===== src/rtl/hazard_forward_unit.sv =====
`default_nettype none
// ============================================================================
// Module      : hazard_forward_unit
// Description : Pipeline hazard control. Tracks a shadow copy of the ID/EX,
//               EX/MEM and MEM/WB control fields and derives the EX operand
//               forwarding selects, the WB->ID register-file bypass selects,
//               load-use / mult-div stalls and branch flushes. Also owns the
//               mult/div busy counter.
// Revision    : 1.0 - initial release
// ============================================================================
module hazard_forward_unit #(
    parameter int MDU_LAT = 5            // busy cycles after an MDU start, 1..31
) (
    input  logic       clk,
    input  logic       reset,
    input  logic [4:0] id_rs,
    input  logic [4:0] id_rt,
    input  logic       id_use_rs,
    input  logic       id_use_rt,
    input  logic [4:0] id_dst,
    input  logic       id_reg_write,
    input  logic       id_mem_read,
    input  logic       id_mdu_start,
    input  logic       id_uses_mdu,
    input  logic       ex_branch_taken,
    output logic [1:0] ForwardA,
    output logic [1:0] ForwardB,
    output logic       Gpr_sel_A,
    output logic       Gpr_sel_B,
    output logic       stall,
    output logic       flush_ifid,
    output logic       flush_idex,
    output logic       mdu_busy
);

    localparam logic [1:0] C_FWD_GPR   = 2'b00;
    localparam logic [1:0] C_FWD_MEMWB = 2'b01;
    localparam logic [1:0] C_FWD_EXMEM = 2'b10;
    localparam logic [4:0] C_MDU_LAT   = 5'(MDU_LAT);

    // The EX stage needs its sources and load flag; later stages only need
    // to know what they will write back.
    typedef struct packed {
        logic [4:0] rs;
        logic [4:0] rt;
        logic [4:0] dst;
        logic       reg_write;
        logic       mem_read;
    } ex_stage_t;

    typedef struct packed {
        logic [4:0] dst;
        logic       reg_write;
    } wb_stage_t;

    ex_stage_t idex_q, idex_d;
    wb_stage_t exmem_q, exmem_d;
    wb_stage_t memwb_q, memwb_d;
    logic [4:0] mdu_cnt_q, mdu_cnt_d;

    logic       w_load_use;
    logic       w_mdu_busy;
    logic       w_stall;
    logic [1:0] w_fwd_a;
    logic [1:0] w_fwd_b;
    logic       w_gpr_a;
    logic       w_gpr_b;

    // Priority select for one EX operand: youngest producer wins. A masked-off
    // source is stored as $0, so the dst != 0 check also blocks it.
    function automatic logic [1:0] fwd_sel(input logic [4:0] src,
                                           input wb_stage_t exm,
                                           input wb_stage_t mwb);
        if (exm.reg_write && (exm.dst != 5'd0) && (exm.dst == src))
            return C_FWD_EXMEM;
        else if (mwb.reg_write && (mwb.dst != 5'd0) && (mwb.dst == src))
            return C_FWD_MEMWB;
        else
            return C_FWD_GPR;
    endfunction

    // Hazard decisions from shadow state and the current ID decode.
    always_comb begin
        w_fwd_a    = fwd_sel(idex_q.rs, exmem_q, memwb_q);
        w_fwd_b    = fwd_sel(idex_q.rt, exmem_q, memwb_q);
        w_gpr_a    = memwb_q.reg_write && (memwb_q.dst != 5'd0) &&
                     (memwb_q.dst == id_rs) && id_use_rs;
        w_gpr_b    = memwb_q.reg_write && (memwb_q.dst != 5'd0) &&
                     (memwb_q.dst == id_rt) && id_use_rt;
        w_load_use = idex_q.mem_read && (idex_q.dst != 5'd0) &&
                     ((id_use_rs && (idex_q.dst == id_rs)) ||
                      (id_use_rt && (idex_q.dst == id_rt)));
        w_mdu_busy = (mdu_cnt_q != 5'd0);
        // A taken branch discards the stalled instruction anyway, so flush wins.
        w_stall    = (w_load_use || (w_mdu_busy && id_uses_mdu)) && !ex_branch_taken;
    end

    // Output drive; everything is held low while reset is asserted.
    always_comb begin
        ForwardA   = 2'b00;
        ForwardB   = 2'b00;
        Gpr_sel_A  = 1'b0;
        Gpr_sel_B  = 1'b0;
        stall      = 1'b0;
        flush_ifid = 1'b0;
        flush_idex = 1'b0;
        mdu_busy   = 1'b0;
        if (!reset) begin
            ForwardA   = w_fwd_a;
            ForwardB   = w_fwd_b;
            Gpr_sel_A  = w_gpr_a;
            Gpr_sel_B  = w_gpr_b;
            stall      = w_stall;
            flush_ifid = ex_branch_taken;
            flush_idex = ex_branch_taken;
            mdu_busy   = w_mdu_busy;
        end
    end

    // Next shadow-pipeline contents and MDU counter value.
    always_comb begin
        memwb_d   = exmem_q;
        exmem_d   = '{dst: idex_q.dst, reg_write: idex_q.reg_write};
        idex_d    = '0;
        mdu_cnt_d = mdu_cnt_q;
        if (!(w_stall || ex_branch_taken)) begin
            idex_d.rs        = id_use_rs ? id_rs : 5'd0;
            idex_d.rt        = id_use_rt ? id_rt : 5'd0;
            idex_d.dst       = id_dst;
            idex_d.reg_write = id_reg_write;
            idex_d.mem_read  = id_mem_read;
        end
        // Only an MDU op that really enters EX starts the busy window.
        if (id_mdu_start && !w_stall && !ex_branch_taken)
            mdu_cnt_d = C_MDU_LAT;
        else if (mdu_cnt_q != 5'd0)
            mdu_cnt_d = mdu_cnt_q - 5'd1;
    end

    // Shadow pipeline and MDU counter registers.
    always_ff @(posedge clk) begin
        if (reset) begin
            idex_q    <= '0;
            exmem_q   <= '0;
            memwb_q   <= '0;
            mdu_cnt_q <= 5'd0;
        end else begin
            idex_q    <= idex_d;
            exmem_q   <= exmem_d;
            memwb_q   <= memwb_d;
            mdu_cnt_q <= mdu_cnt_d;
        end
    end

endmodule
`default_nettype wire


===== config.mk =====
export PLATFORM = asap7
export DESIGN_NAME = hazard_forward_unit
export DESIGN_NICKNAME = d
export VERILOG_FILES = /design/src/rtl/hazard_forward_unit.sv
export SDC_FILE = /design/constraint.sdc
export NUM_CORES = 1
export LEC_CHECK = 0
export BUFFER_PORTS_ARGS = -buffer_cell BUFx2_ASAP7_75t_R
export CAP_MARGIN = 20
export CORE_UTILIZATION = 43
export CORNER = BC
export DETAILED_ROUTE_END_ITERATION = 12
export PLACE_DENSITY_LB_ADDON = 0.08
export SLEW_MARGIN = 25
export SYNTH_ARGS = -nofsm -noshare
export SYNTH_HDL_FRONTEND = slang
export SYNTH_SLANG_ARGS = --single-unit

===== constraint.sdc =====
# times in ps, capacitances in fF
create_clock -name clk -period 275 [get_ports clk]
set_clock_uncertainty 15 [all_clocks]
set_input_delay 55 -clock clk [delete_from_list [all_inputs] [get_ports clk]]
set_output_delay 55 -clock clk [all_outputs]
set_load 10 [all_outputs]

=== Yosys cells after proc, flatten, opt, wreduce, memory -nomap -nowiden ===
Index checks and enable logic that the tools add are counted.

* Add/sub/neg operators: 1
* Multipliers: 0
* Div/mod/pow operators: 0
* $lt $le $gt $ge: 0
* Eq/ne operators: 8
* Shifts and indexed selects: 0
* Muxes and demuxes: 13
* Bitwise logic cells: 2
* Reductions and logical operators: 32

{| class="wikitable"
|+ Operators with widths
! cell !! number
|-
| equality test 5 bit || 8
|-
| nonzero test 5 bit || 4
|-
| logical AND 1 bit || 18
|-
| 2-to-1 mux 2 bit || 4
|-
| 2-to-1 mux 1 bit || 7
|-
| 2-to-1 mux 3 bit || 2
|-
| OR reduction 3 bit || 2
|-
| subtractor 5 x 1 -> 5 bit (second input constant) || 1
|-
| OR reduction 2 bit || 2
|-
| logical OR 1 bit || 3
|-
| zero test 1 bit || 2
|-
| NOT 1 bit || 2
|-
| nonzero test 2 bit || 1
|}

* Register bits after elaboration: 34
* Latch bits: 0
* RAM bits: 0
* Memory bits (read-only): 0
* Input port bits: 24
* Word-level logic and storage cells: 67
* Memories kept: 0

=== Depth between registers and ports, before layout ===
Gate-level depths: netlist of the first run.

* Word-level depth: 10
* Depth in mapped cells: 6

=== Least setup slack after synthesis of the first run ===
Ideal clock, no wire load.

* Path kind: input to output
* From: input id_rs[1]
* To: output stall
* Arrival: 180.4 ps
* Slack: 24.6 ps
* Stages: 5
* Path through: XOR2x2 AND5x1 AO22x2 AND2x2 OA211x2

* Word-level cells in the longest chain between the ends: 7

{| class="wikitable"
|+ Ends and longest elaborated chain
! element !! RTL line !! text
|-
| start: declaration || 16 || <nowiki>input logic [4:0] id_rs,</nowiki>
|-
| equality test 5 bit || 91 || <nowiki>((id_use_rs && (idex_q.dst == id_rs)) ||</nowiki>
|-
| logical AND 1 bit || 91 ||
|-
| logical OR 1 bit || 91 ||
|-
| logical AND 1 bit || 90 || <nowiki>w_load_use = idex_q.mem_read && (idex_q.dst != 5'd0) &&</nowiki>
|-
| logical OR 1 bit || 95 || <nowiki>w_stall = (w_load_use || (w_mdu_busy && id_uses_mdu)) && !ex_branch_taken;</nowiki>
|-
| logical AND 1 bit || 95 ||
|-
| 2-to-1 mux 1 bit || 108 || <nowiki>if (!reset) begin</nowiki>
|-
| end: declaration || 30 || <nowiki>output logic stall,</nowiki>
|}

No other way between the ends.

=== Worst setup path after layout of the first run ===
* From: register idex_q, in the netlist exmem_d[1]
* To: output stall

* Word-level cells in the longest chain between the ends: 7
* Elaborated cells on any way between the ends: 11
* Those cells by class: eq/ne: 2; mux: 1; reduce/logical: 8

{| class="wikitable"
|+ Ends and longest elaborated chain
! element !! RTL line !! text
|-
| start: declaration || 56 || <nowiki>ex_stage_t idex_q, idex_d;</nowiki>
|-
| start signal: assignment || 148 || <nowiki>idex_q <= idex_d;</nowiki>
|-
| equality test 5 bit, on equally long branches || 91, 92 ||
|-
| logical AND 1 bit, on equally long branches || 91, 92 ||
|-
| logical OR 1 bit || 91 ||
|-
| logical AND 1 bit * || 90 ||
|-
| logical OR 1 bit * || 95 ||
|-
| logical AND 1 bit * || 95 ||
|-
| 2-to-1 mux 1 bit * || 108 ||
|}

Mark *: on every way between the ends. The rest lies on a longest branch, timed or not.

==> results.toml, run 1 <==
[clock_tree]
root_buffer = "BUFx2"
ctsHoldBuffers = 0
clkSinkCount = 34
htree_levels = 2
tritoncts.num_buffers = 5
clock_pin_slew_worst_setup_and_hold_paths_ps = 23
clock_latency_on_the_worst_skew_pair_ps = 37
cts.path.max_buffers = 2
tritoncts_clock_tree = "built"

[grt]
globalRoute.totalOverflow = 0
grt_start_max_net_pins = 16
via_count_of_the_first_global_routing_pass = 1671
grt_first_pass_wirelength_um = 730
grt_util_all_layers_pct = 6.56

[worst_setup_path]
worstRegToRegCells = 7
timing.critical_path.fanout_max = 3
cp_slowest_cell = "DFFHQNx2"
critical_path_arrival_ps = 215
cp_data_required_time_ps = 205
cp-start-kind = "flop"
worstPathCellList = "XOR2x2 > AND5x1 > AO22x2 > AND2x4 > OA211x2 > BUFx6f"
critical-path-max-stage-delay_ps = 50
setup.worst_path.end_class = "primary output"
worst-setup-path-type = "reg -> out"

[detailed_routing]
route.detailed.vias_per_inst = 5.86
routed_wire_length_per_instance_um = 1.68
m3_wirelength_um = 241
vias = 1617
firstDrtPassIters = 2
detail_route.iter0.violations = 22
post-route-drc-count = 0
drt.antenna.violating_nets = 0
final_wirelength_um = 463
detailroute.wirelength.m4_um = 38
wl_m2_um = 161

[finish]
final_core_utilization_pct = 57.3
postLayoutCellArea_um2 = 31.4
final_antenna_diode_count = 0
number_of_standard_cells_in_the_final_layout_excluding_fillers = 276
areaGrowthSynthToFinish_pct = 27.0
drive_gt1_share_pct = 59.9
finish.net_count = 245

[synth]
syn_nets = 186
synth.lib_cells_used.distinct = 25
synthesis.yosys.warnings = 1
syn-mean-instance-area_um2 = 0.152
synth_area_leader_cell = "DFFHQNx1"
synth_top_cells_by_area = "DFFHQNx1 (40%), XOR2x2 (19%), XNOR2x2 (7.1%)"
synth_sequential_area_ratio_pct = 40.1
synth-seq-cells = 34
post-synth-top-area-fraction_pct = 40.1
synthesis.area_um2 = 24.7
post_synthesis_cells = 162

[sta]
maxSlewViolCount = 0
finalSetupViolations = 1
tightestPinTransition_ps = 51.6
layout_min_cycle_time_ps = 285
final.setup.worst_slack_ps = -9.89
min_period_over_period_pct = 104
max_freq_ghz = 3.51
hold_viol_final = 0
worst_slew_margin_relative_to_its_limit_pct = 83.9
rsz0062_at_grt = "true"
holdWs_ps = 12.4

[placement]
pre_cts_slack_ps = 3.46
dp.cells = 260
postPlaceCellArea_um2 = 29.6
post-dp-hpwl_um = 376
io_buffer_count = 33
routabilityCongestion = 0.529

[die]
placeableCoreArea_um2 = 54.7
die_y_um = 9.58
initial_utilization_pct = 45.1
die_w_um = 9.58
row_count = 27
die-area_um2 = 91.7
ioPinCount = 34

[pwr]
power_per_cell_area_nw_per_um2 = 16600
swShare_pct = 30.0
power_leakage_nw = 21.9
sequential_power_share_pct = 44.4
proportion_of_power_drawn_by_combinational_gates_pct = 31.7
pwr-share-clk_pct = 23.9
power.ir.vdd_worst_mv = 3.84
internal-power_mw = 0.365
power.switching_mw = 0.156

[outcome]
status = "finished, violations left"
failed_checks = "negative setup slack"

[run]
max_cap_viol_count = 0

[worst_hold_path]
min_path_type = "in -> reg"
hold-path-cell-count = 2
power by group through the flow:
stage | registers [mW] | logic, mW | clock network [mW]
floorplan | 0.241 | 0.124 | 0
global placement | 0.238 | 0.158 | 0
detailed placement | 0.239 | 0.159 | 0
CTS | 0.231 | 0.163 | 0.126
global route | 0.233 | 0.171 | 0.132
finish | 0.231 | 0.165 | 0.124
cell usage in the layout, fill, tap and decap left out:
cell	count
BUFx2	36
XOR2x2	29
DFFHQNx1	27
BUFx3	25
NOR2x1	18
AND4x1	11
XNOR2x2	11
AND2x2	9
AND3x1	7
DFFHQNx2	7
INVx1	6
OR3x1	4
AND5x1	4
OA211x2	4
AO21x1	3
AND3x2	3
OR4x1	2
AOI211x1	2
OR2x2	2
OA21x2	2
AOI21x1	1
AO22x2	1
AND2x4	1
NAND3x1	1
OAI22x1	1
NAND2x1	1
OAI21x1	1
BUFx12	1
BUFx4f	1
BUFx6f	1
path summary, 6_finish.rpt:
kind / start / slack (ps) / to
worst max-delay path: exmem_d[1]$_SDFF_PP0_ / -10 / stall
worst min-delay path: id_mem_read / 12 / idex_q[0]$_SDFF_PP0_
worst max register to register: exmem_d[1]$_SDFF_PP0_ / 65 / idex_q[16]$_SDFF_PP0_
worst min register to register: exmem_d[0]$_SDFF_PP0_ / 19 / exmem_q[0]$_SDFF_PP0_
cells by family (layout without fill, tap and decap cells):
| kind of cell | count (synthesis) | after routing | share of synthesized area [%] |
|---|---|---|---|
| and+or+nand+nor | 63 | 63 | 24.0 |
| xor gates and xnor gates | 40 | 40 | 26.0 |
| DFF | 34 | 34 | 40.1 |
| AOI/OAI and AO/OA | 15 | 15 | 7.32 |
| buffers and inverters | 10 | 70 | 2.54 |
per-layer routing:
layer | GRT usage (%) | share of wire [%]
M3 | 14.1 | 52
M4 | 3.28 | 8.2
M5 | 2.81 | 4.8
M6 | 0 | 0
M7 | 0 | 0
M2 | 11.7 | 35
sequential cells by signal (all words and copies together), names as in the netlist:
name       flops
idex_q        11
exmem_d        6
exmem_q        6
memwb_q        6
mdu_cnt_q      5
timing repair:
action / in CTS / in global routing
resized for setup: 7 / 6
setup buffers: 2 / 6
gates cloned: 0 / 0
pin swaps: 3 / 2
setup endpoints to repair: 2 / 5
critical path, delay by kind of cell, from the launching register on:
family | cells | cell delay (ps)
compound gates | 2 | 39
xor+xnor | 1 | 27
simple gates | 2 | 43
flops | 1 | 50
buf+inv | 1 | 16
synthesized netlist by cell type, drive strengths merged:
library cell,instances
INV,6
XNOR2,11
AO21,3
NAND2,1
OAI21,1
NOR2,18
AOI211,2
AND4,11
AND3,10
OR2,2
AOI21,1
AND5,4
NAND3,1
DFFHQN,34
OR4,2
OAI22,1
OR3,4
XOR2,29
OA21,2
OA211,4
BUF,4
AND2,10
AO22,1
through the flow:
stage | setup TNS [ps] | total power [mW]
after floorplan | 0 | 0.366
after global placement | 0 | 0.396
after detailed placement | 0 | 0.398
after CTS | -11.4 | 0.520
after global routing | -15.8 | 0.535
final | -9.89 | 0.521
layout make-up:
cell class | count | area (µm²)
fill | 298 | 23.3
multi-input combinational | 118 | 14.2
sequential | 34 | 10.0
timing repair buffer | 56 | 4.52
tap | 54 | 1.57
clock buffer | 8 | 0.787
inverter | 6 | 0.262
Note: power is estimated with default switching activity, not from simulation.
==> inputs of run 2 (changes only) <==
Settings changed: PLACE_DENSITY set to 0.76, PLACE_DENSITY_LB_ADDON 0.08 to unset, RECOVER_POWER set to 50, SETUP_SLACK_MARGIN set to 40.0.
==> run 2 against run 1 <==
Effect of this change:
- the flow still finishes with violations (negative setup slack)
- worst hold slack better by 0.64 ps
- routed wire length decreased by 2.6%
- critical path depth increased by 1
- clock power increased by 9%
- global-route usage down 0.084 points
- non-clock buffer count up 4
- register-to-register slack barely moved
- worst setup slack gained 1.7 ps
- sequential power about the same
- cell area grew 3.7%
- combinational power increased by 13%
==> results.toml, run 2 (same netlist as run 1, synthesis figures left out) <==
[worst_setup_path]
critical_path_arrival_ps = 213
cp_data_required_time_ps = 205
setup.worst_path.end_class = "primary output"
critical-path-top-cell-by-count = "BUFx6f"
critical-path-max-stage-delay_ps = 47
cp-start-kind = "flop"
cp_slowest_cell = "DFFHQNx2"
worst-setup-path-type = "reg -> out"
worstPathCellList = "BUFx6f > XOR2x2 > AND4x1 > AO22x2 > AND2x4 > OA211x2 > BUFx6f"
timing.critical_path.fanout_max = 2
reg2reg_launch_point = "exmem_d[1]$_SDFF_PP0_"
setup.worst_path.start = "exmem_d[1]$_SDFF_PP0_"

[detailed_routing]
firstDrtPassIters = 2
final_wirelength_um = 451
detailroute.wirelength.m4_um = 26
drt.antenna.violating_nets = 0
vias = 1629
m3_wirelength_um = 234
detail_route.iter0.violations = 7
post-route-drc-count = 0
routed_wire_length_per_instance_um = 1.62
route.detailed.vias_per_inst = 5.84
wl_m2_um = 165

[clock_tree]
clock_latency_on_the_worst_skew_pair_ps = 38
root_buffer = "BUFx2"
clkSinkCount = 34
cts.path.max_buffers = 2
tritoncts_clock_tree = "built"
clock_pin_slew_worst_setup_and_hold_paths_ps = 22
htree_levels = 2
tritoncts.num_buffers = 5
ctsHoldBuffers = 0

[grt]
via_count_of_the_first_global_routing_pass = 1640
grt_util_all_layers_pct = 6.47
grt_first_pass_wirelength_um = 724
grt_start_max_net_pins = 19
globalRoute.totalOverflow = 0

[sta]
holdWs_ps = 13.0
finalSetupViolations = 1
layout_min_cycle_time_ps = 283
hold_viol_final = 0
maxSlewViolCount = 0
final.setup.worst_slack_ps = -8.22
rsz0062_at_grt = "true"
worst_slew_margin_relative_to_its_limit_pct = 84.9
tightestPinTransition_ps = 48.2
min_period_over_period_pct = 103
max_freq_ghz = 3.53

[die]
die_y_um = 9.58
ioPinCount = 34
row_count = 27
initial_utilization_pct = 45.1
placeableCoreArea_um2 = 54.7
die_w_um = 9.58
die-area_um2 = 91.7

[placement]
io_buffer_count = 33
routabilityCongestion = 0.512
post-dp-hpwl_um = 350

[finish]
final_antenna_diode_count = 0
mostFrequentLayoutCell = "BUFx2"
final_cell_mix = "BUFx2 (31), XOR2x2 (29), DFFHQNx1 (28), BUFx3 (24), NOR2x1 (18)"
areaGrowthSynthToFinish_pct = 31.7
largest_register_ff_count = 11
largest_register_by_flop_count = "idex_q"
finish.net_count = 249
drive_gt1_share_pct = 61.8

[outcome]
failed_checks = "negative setup slack"
status = "finished, violations left"

[worst_hold_path]
min_path_type = "in -> reg"
hp-start = "id_dst[2]"

[pwr]
totalPowerFinal_mw = 0.551
power_leakage_nw = 23.7
power.ir.vdd_worst_mv = 3.65
power_per_cell_area_nw_per_um2 = 16900

[run]
max_cap_viol_count = 0
## run 2: report_power, final
part	leakage (nW)	switching (mW)	internal (mW)
registers	5.83	0.0142	0.215
clock network	0.674	0.0612	0.0734
logic	17.2	0.0841	0.103
## run 2: metal layers
layer | track usage [%] | part of all wire (%) | vias to the layer above
M1 | - | - | 676
M2 | 12.1 | 37 | 858
M3 | 14.0 | 52 | 71
M4 | 2.55 | 5.8 | 24
M5 | 2.76 | 5.3 | 0
M6 | 0 | 0 | 0
M7 | 0 | 0 | -
## run 2: through the flow
| step | setup TNS [ps] | utilization [%] | instance area, µm² | worst slack (ps) | std cells |
|---|---|---|---|---|---|
| floorplan | 0 | - | 24.8 | 30.3 | 162 |
| CTS | -9.90 | 58.2 | 31.9 | -9.90 | 275 |
| finish | -8.22 | 59.4 | 32.5 | -8.22 | 279 |
| global route | -14.6 | 59.4 | 32.5 | -14.6 | 279 |
| global placement | 0 | 53.8 | 29.5 | 4.37 | 257 |
| detailed placement | 0 | 53.8 | 29.5 | 4.24 | 257 |
## run 2: layout make-up
cell class / instances / area (µm²)
fillers: 283 / 22.2
clock buffers: 7 / 0.831
inverters: 6 / 0.277
well taps: 54 / 1.57
flip-flops and latches: 34 / 10.0
repair buffers: 60 / 5.42
multi-input cells: 118 / 14.4
## run 2: final timing paths
kind / to / cells after the start / slack (ps)
min reg2reg: memwb_q[0]$_SDFF_PP0_ / 1 / 21
max: stall / 7 / -8
max reg2reg: exmem_d[0]$_SDFF_PP0_ / 8 / 64
min: exmem_d[3]$_SDFF_PP0_ / 2 / 13
## run 2: worst max-delay path: cells and delay by family (launching register included)
kind            cells  cell delay, ps
flops               1              47
simple gates        2              34
buf+inv             2              32
compound gates      2              38
xor+xnor            1              22
## run 2: timing repair
item,CTS,global route
setup endpoints to repair,10,10
pin swaps,13,15
setup buffers,11,4
resized for setup,28,5
==> inputs of run 3 (changes only) <==
Settings changed: SKIP_CTS_REPAIR_TIMING set to 1.
==> run 3 against run 2 <==
Effect of this change:
- the flow still finishes with violations (negative setup slack)
- cell count shrank 0.36%
- worst hold slack better by 0.11 ps
- clock-buffer cell count did not move
- clock power is essentially flat
- die area unchanged
- combinational power rose by 14%
- via count shrank 0.61%
- fmax shrank 0.70%
- routed wire length is 1.1% higher
==> results.toml, run 3 (same netlist as run 1, synthesis figures left out) <==
[detailed_routing]
routed_wire_length_per_instance_um = 1.64
drt.antenna.violating_nets = 0
detail_route.iter0.violations = 14
firstDrtPassIters = 3
route.detailed.vias_per_inst = 5.82
vias = 1619
final_wirelength_um = 456
post-route-drc-count = 0

[worst_setup_path]
worst-setup-path-type = "reg -> out"
setup.worst_path.end_class = "primary output"
regToRegSetupSlack_ps = 63
critical_path_arrival_ps = 215
timing.critical_path.fanout_max = 3
cp_data_required_time_ps = 205
cp-start-kind = "flop"

[grt]
globalRoute.totalOverflow = 0
grt_util_all_layers_pct = 6.22
via_count_of_the_first_global_routing_pass = 1583
grt_first_pass_wirelength_um = 691
grt_start_max_net_pins = 19

[sta]
maxSlewViolCount = 0
hold_viol_final = 0
max_freq_ghz = 3.51
tightestPinTransition_ps = 45.3
worst_slew_margin_relative_to_its_limit_pct = 85.9
finalSetupViolations = 1
min_period_over_period_pct = 104
rsz0062_at_grt = "true"
final.setup.worst_slack_ps = -10.2
holdWs_ps = 13.1
layout_min_cycle_time_ps = 285

[finish]
finish.net_count = 248
final_antenna_diode_count = 0
mostFrequentLayoutCell = "BUFx2"
largest_register_ff_count = 11
areaGrowthSynthToFinish_pct = 32.1
drive_gt1_share_pct = 62.5
final_cell_mix = "BUFx2 (30), XOR2x2 (29), DFFHQNx1 (26), BUFx3 (23), NOR2x1 (17)"
final_core_utilization_pct = 59.6
largest_register_by_flop_count = "idex_q"

[die]
row_count = 27
die-area_um2 = 91.7
die_y_um = 9.58
initial_utilization_pct = 45.1
die_w_um = 9.58
ioPinCount = 34
placeableCoreArea_um2 = 54.7

[clock_tree]
htree_levels = 2
cts.path.max_buffers = 2
clock_latency_on_the_worst_skew_pair_ps = 38
clkSinkCount = 34
tritoncts_clock_tree = "built"
root_buffer = "BUFx2"
tritoncts.num_buffers = 5
clock_pin_slew_worst_setup_and_hold_paths_ps = 22

[placement]
routabilityCongestion = 0.512
io_buffer_count = 33
post-dp-hpwl_um = 350

[outcome]
status = "finished, violations left"
failed_checks = "negative setup slack"

[pwr]
sequential_power_share_pct = 40.2
swShare_pct = 28.7
power.ir.vdd_worst_mv = 3.58
power.switching_mw = 0.167
power_leakage_nw = 23.5
power_per_cell_area_nw_per_um2 = 17800
internal-power_mw = 0.415
pwr-share-clk_pct = 23.2
proportion_of_power_drawn_by_combinational_gates_pct = 36.7

[worst_hold_path]
min_path_type = "in -> reg"

[run]
max_cap_viol_count = 0
run 3: cell types whose count changed in the layout (fill, tap and decap cells not counted):
cell	delta
NOR2x1	-1
BUFx6f	+2
INVx2	-1
DFFHQNx1	-2
NOR2x2	+1
DFFHQNx2	+2
INVx1	+1
BUFx2	-1
BUFx3	-1
BUFx4f	-1
run 3: path summary, 6_finish.rpt:
path,startpoint,to,cells after the start
worst min register to register,exmem_q[0]$_SDFF_PP0_,memwb_q[0]$_SDFF_PP0_,1
worst max register to register,exmem_d[1]$_SDFF_PP0_,exmem_d[0]$_SDFF_PP0_,8
worst min-delay path,id_dst[2],exmem_d[3]$_SDFF_PP0_,2
worst max-delay path,exmem_d[1]$_SDFF_PP0_,stall,7
run 3: area by class of cell:
cell class / instances / area (µm²)
tap: 54 / 1.57
sequential: 34 / 10.0
fill: 277 / 22.1
multi-input combinational: 118 / 14.5
timing repair buffer: 59 / 5.44
clock buffer: 7 / 0.831
inverter: 6 / 0.262
run 3: power groups by stage:
stage          clock [mW]  sequential (mW)  combinational (mW)
6_report            0.135            0.234               0.213
3_3_place_gp            0            0.242               0.150
3_5_place_dp            0            0.243               0.151
5_1_grt             0.142            0.235               0.220
2_1_floorplan           0            0.241               0.125
4_1_cts             0.135            0.235               0.152
run 3: worst max-delay path, stage by stage, from the launching register on:
cell and delay, ps:
DFFHQNx2 49, BUFx6f 17, XOR2x2 23, AND4x1 19, AO22x2 18, AND2x4 14, OA211x2 20, BUFx6f 16
run 3: stage by stage:
step / setup WS, ps / setup TNS [ps] / area (µm²) / cells / power [mW]
2_1_floorplan: 30.3 / 0 / 24.8 / 162 / 0.366
3_3_place_gp: 4.37 / 0 / 29.5 / 257 / 0.392
3_5_place_dp: 4.24 / 0 / 29.5 / 257 / 0.394
4_1_cts: -22.6 / -22.6 / 30.3 / 264 / 0.521
5_1_grt: -16.3 / -16.3 / 32.6 / 278 / 0.596
6_report: -10.2 / -10.2 / 32.6 / 278 / 0.582
run 3: layer usage:
metal / routed length [µm] / global-route usage, % / vias up
M5: 24 / 2.76 / 0
M1: - / - / 674
M7: 0 / 0 / -
M4: 24 / 2.60 / 24
M6: 0 / 0 / 0
M2: 165 / 11.3 / 854
M3: 241 / 13.5 / 67
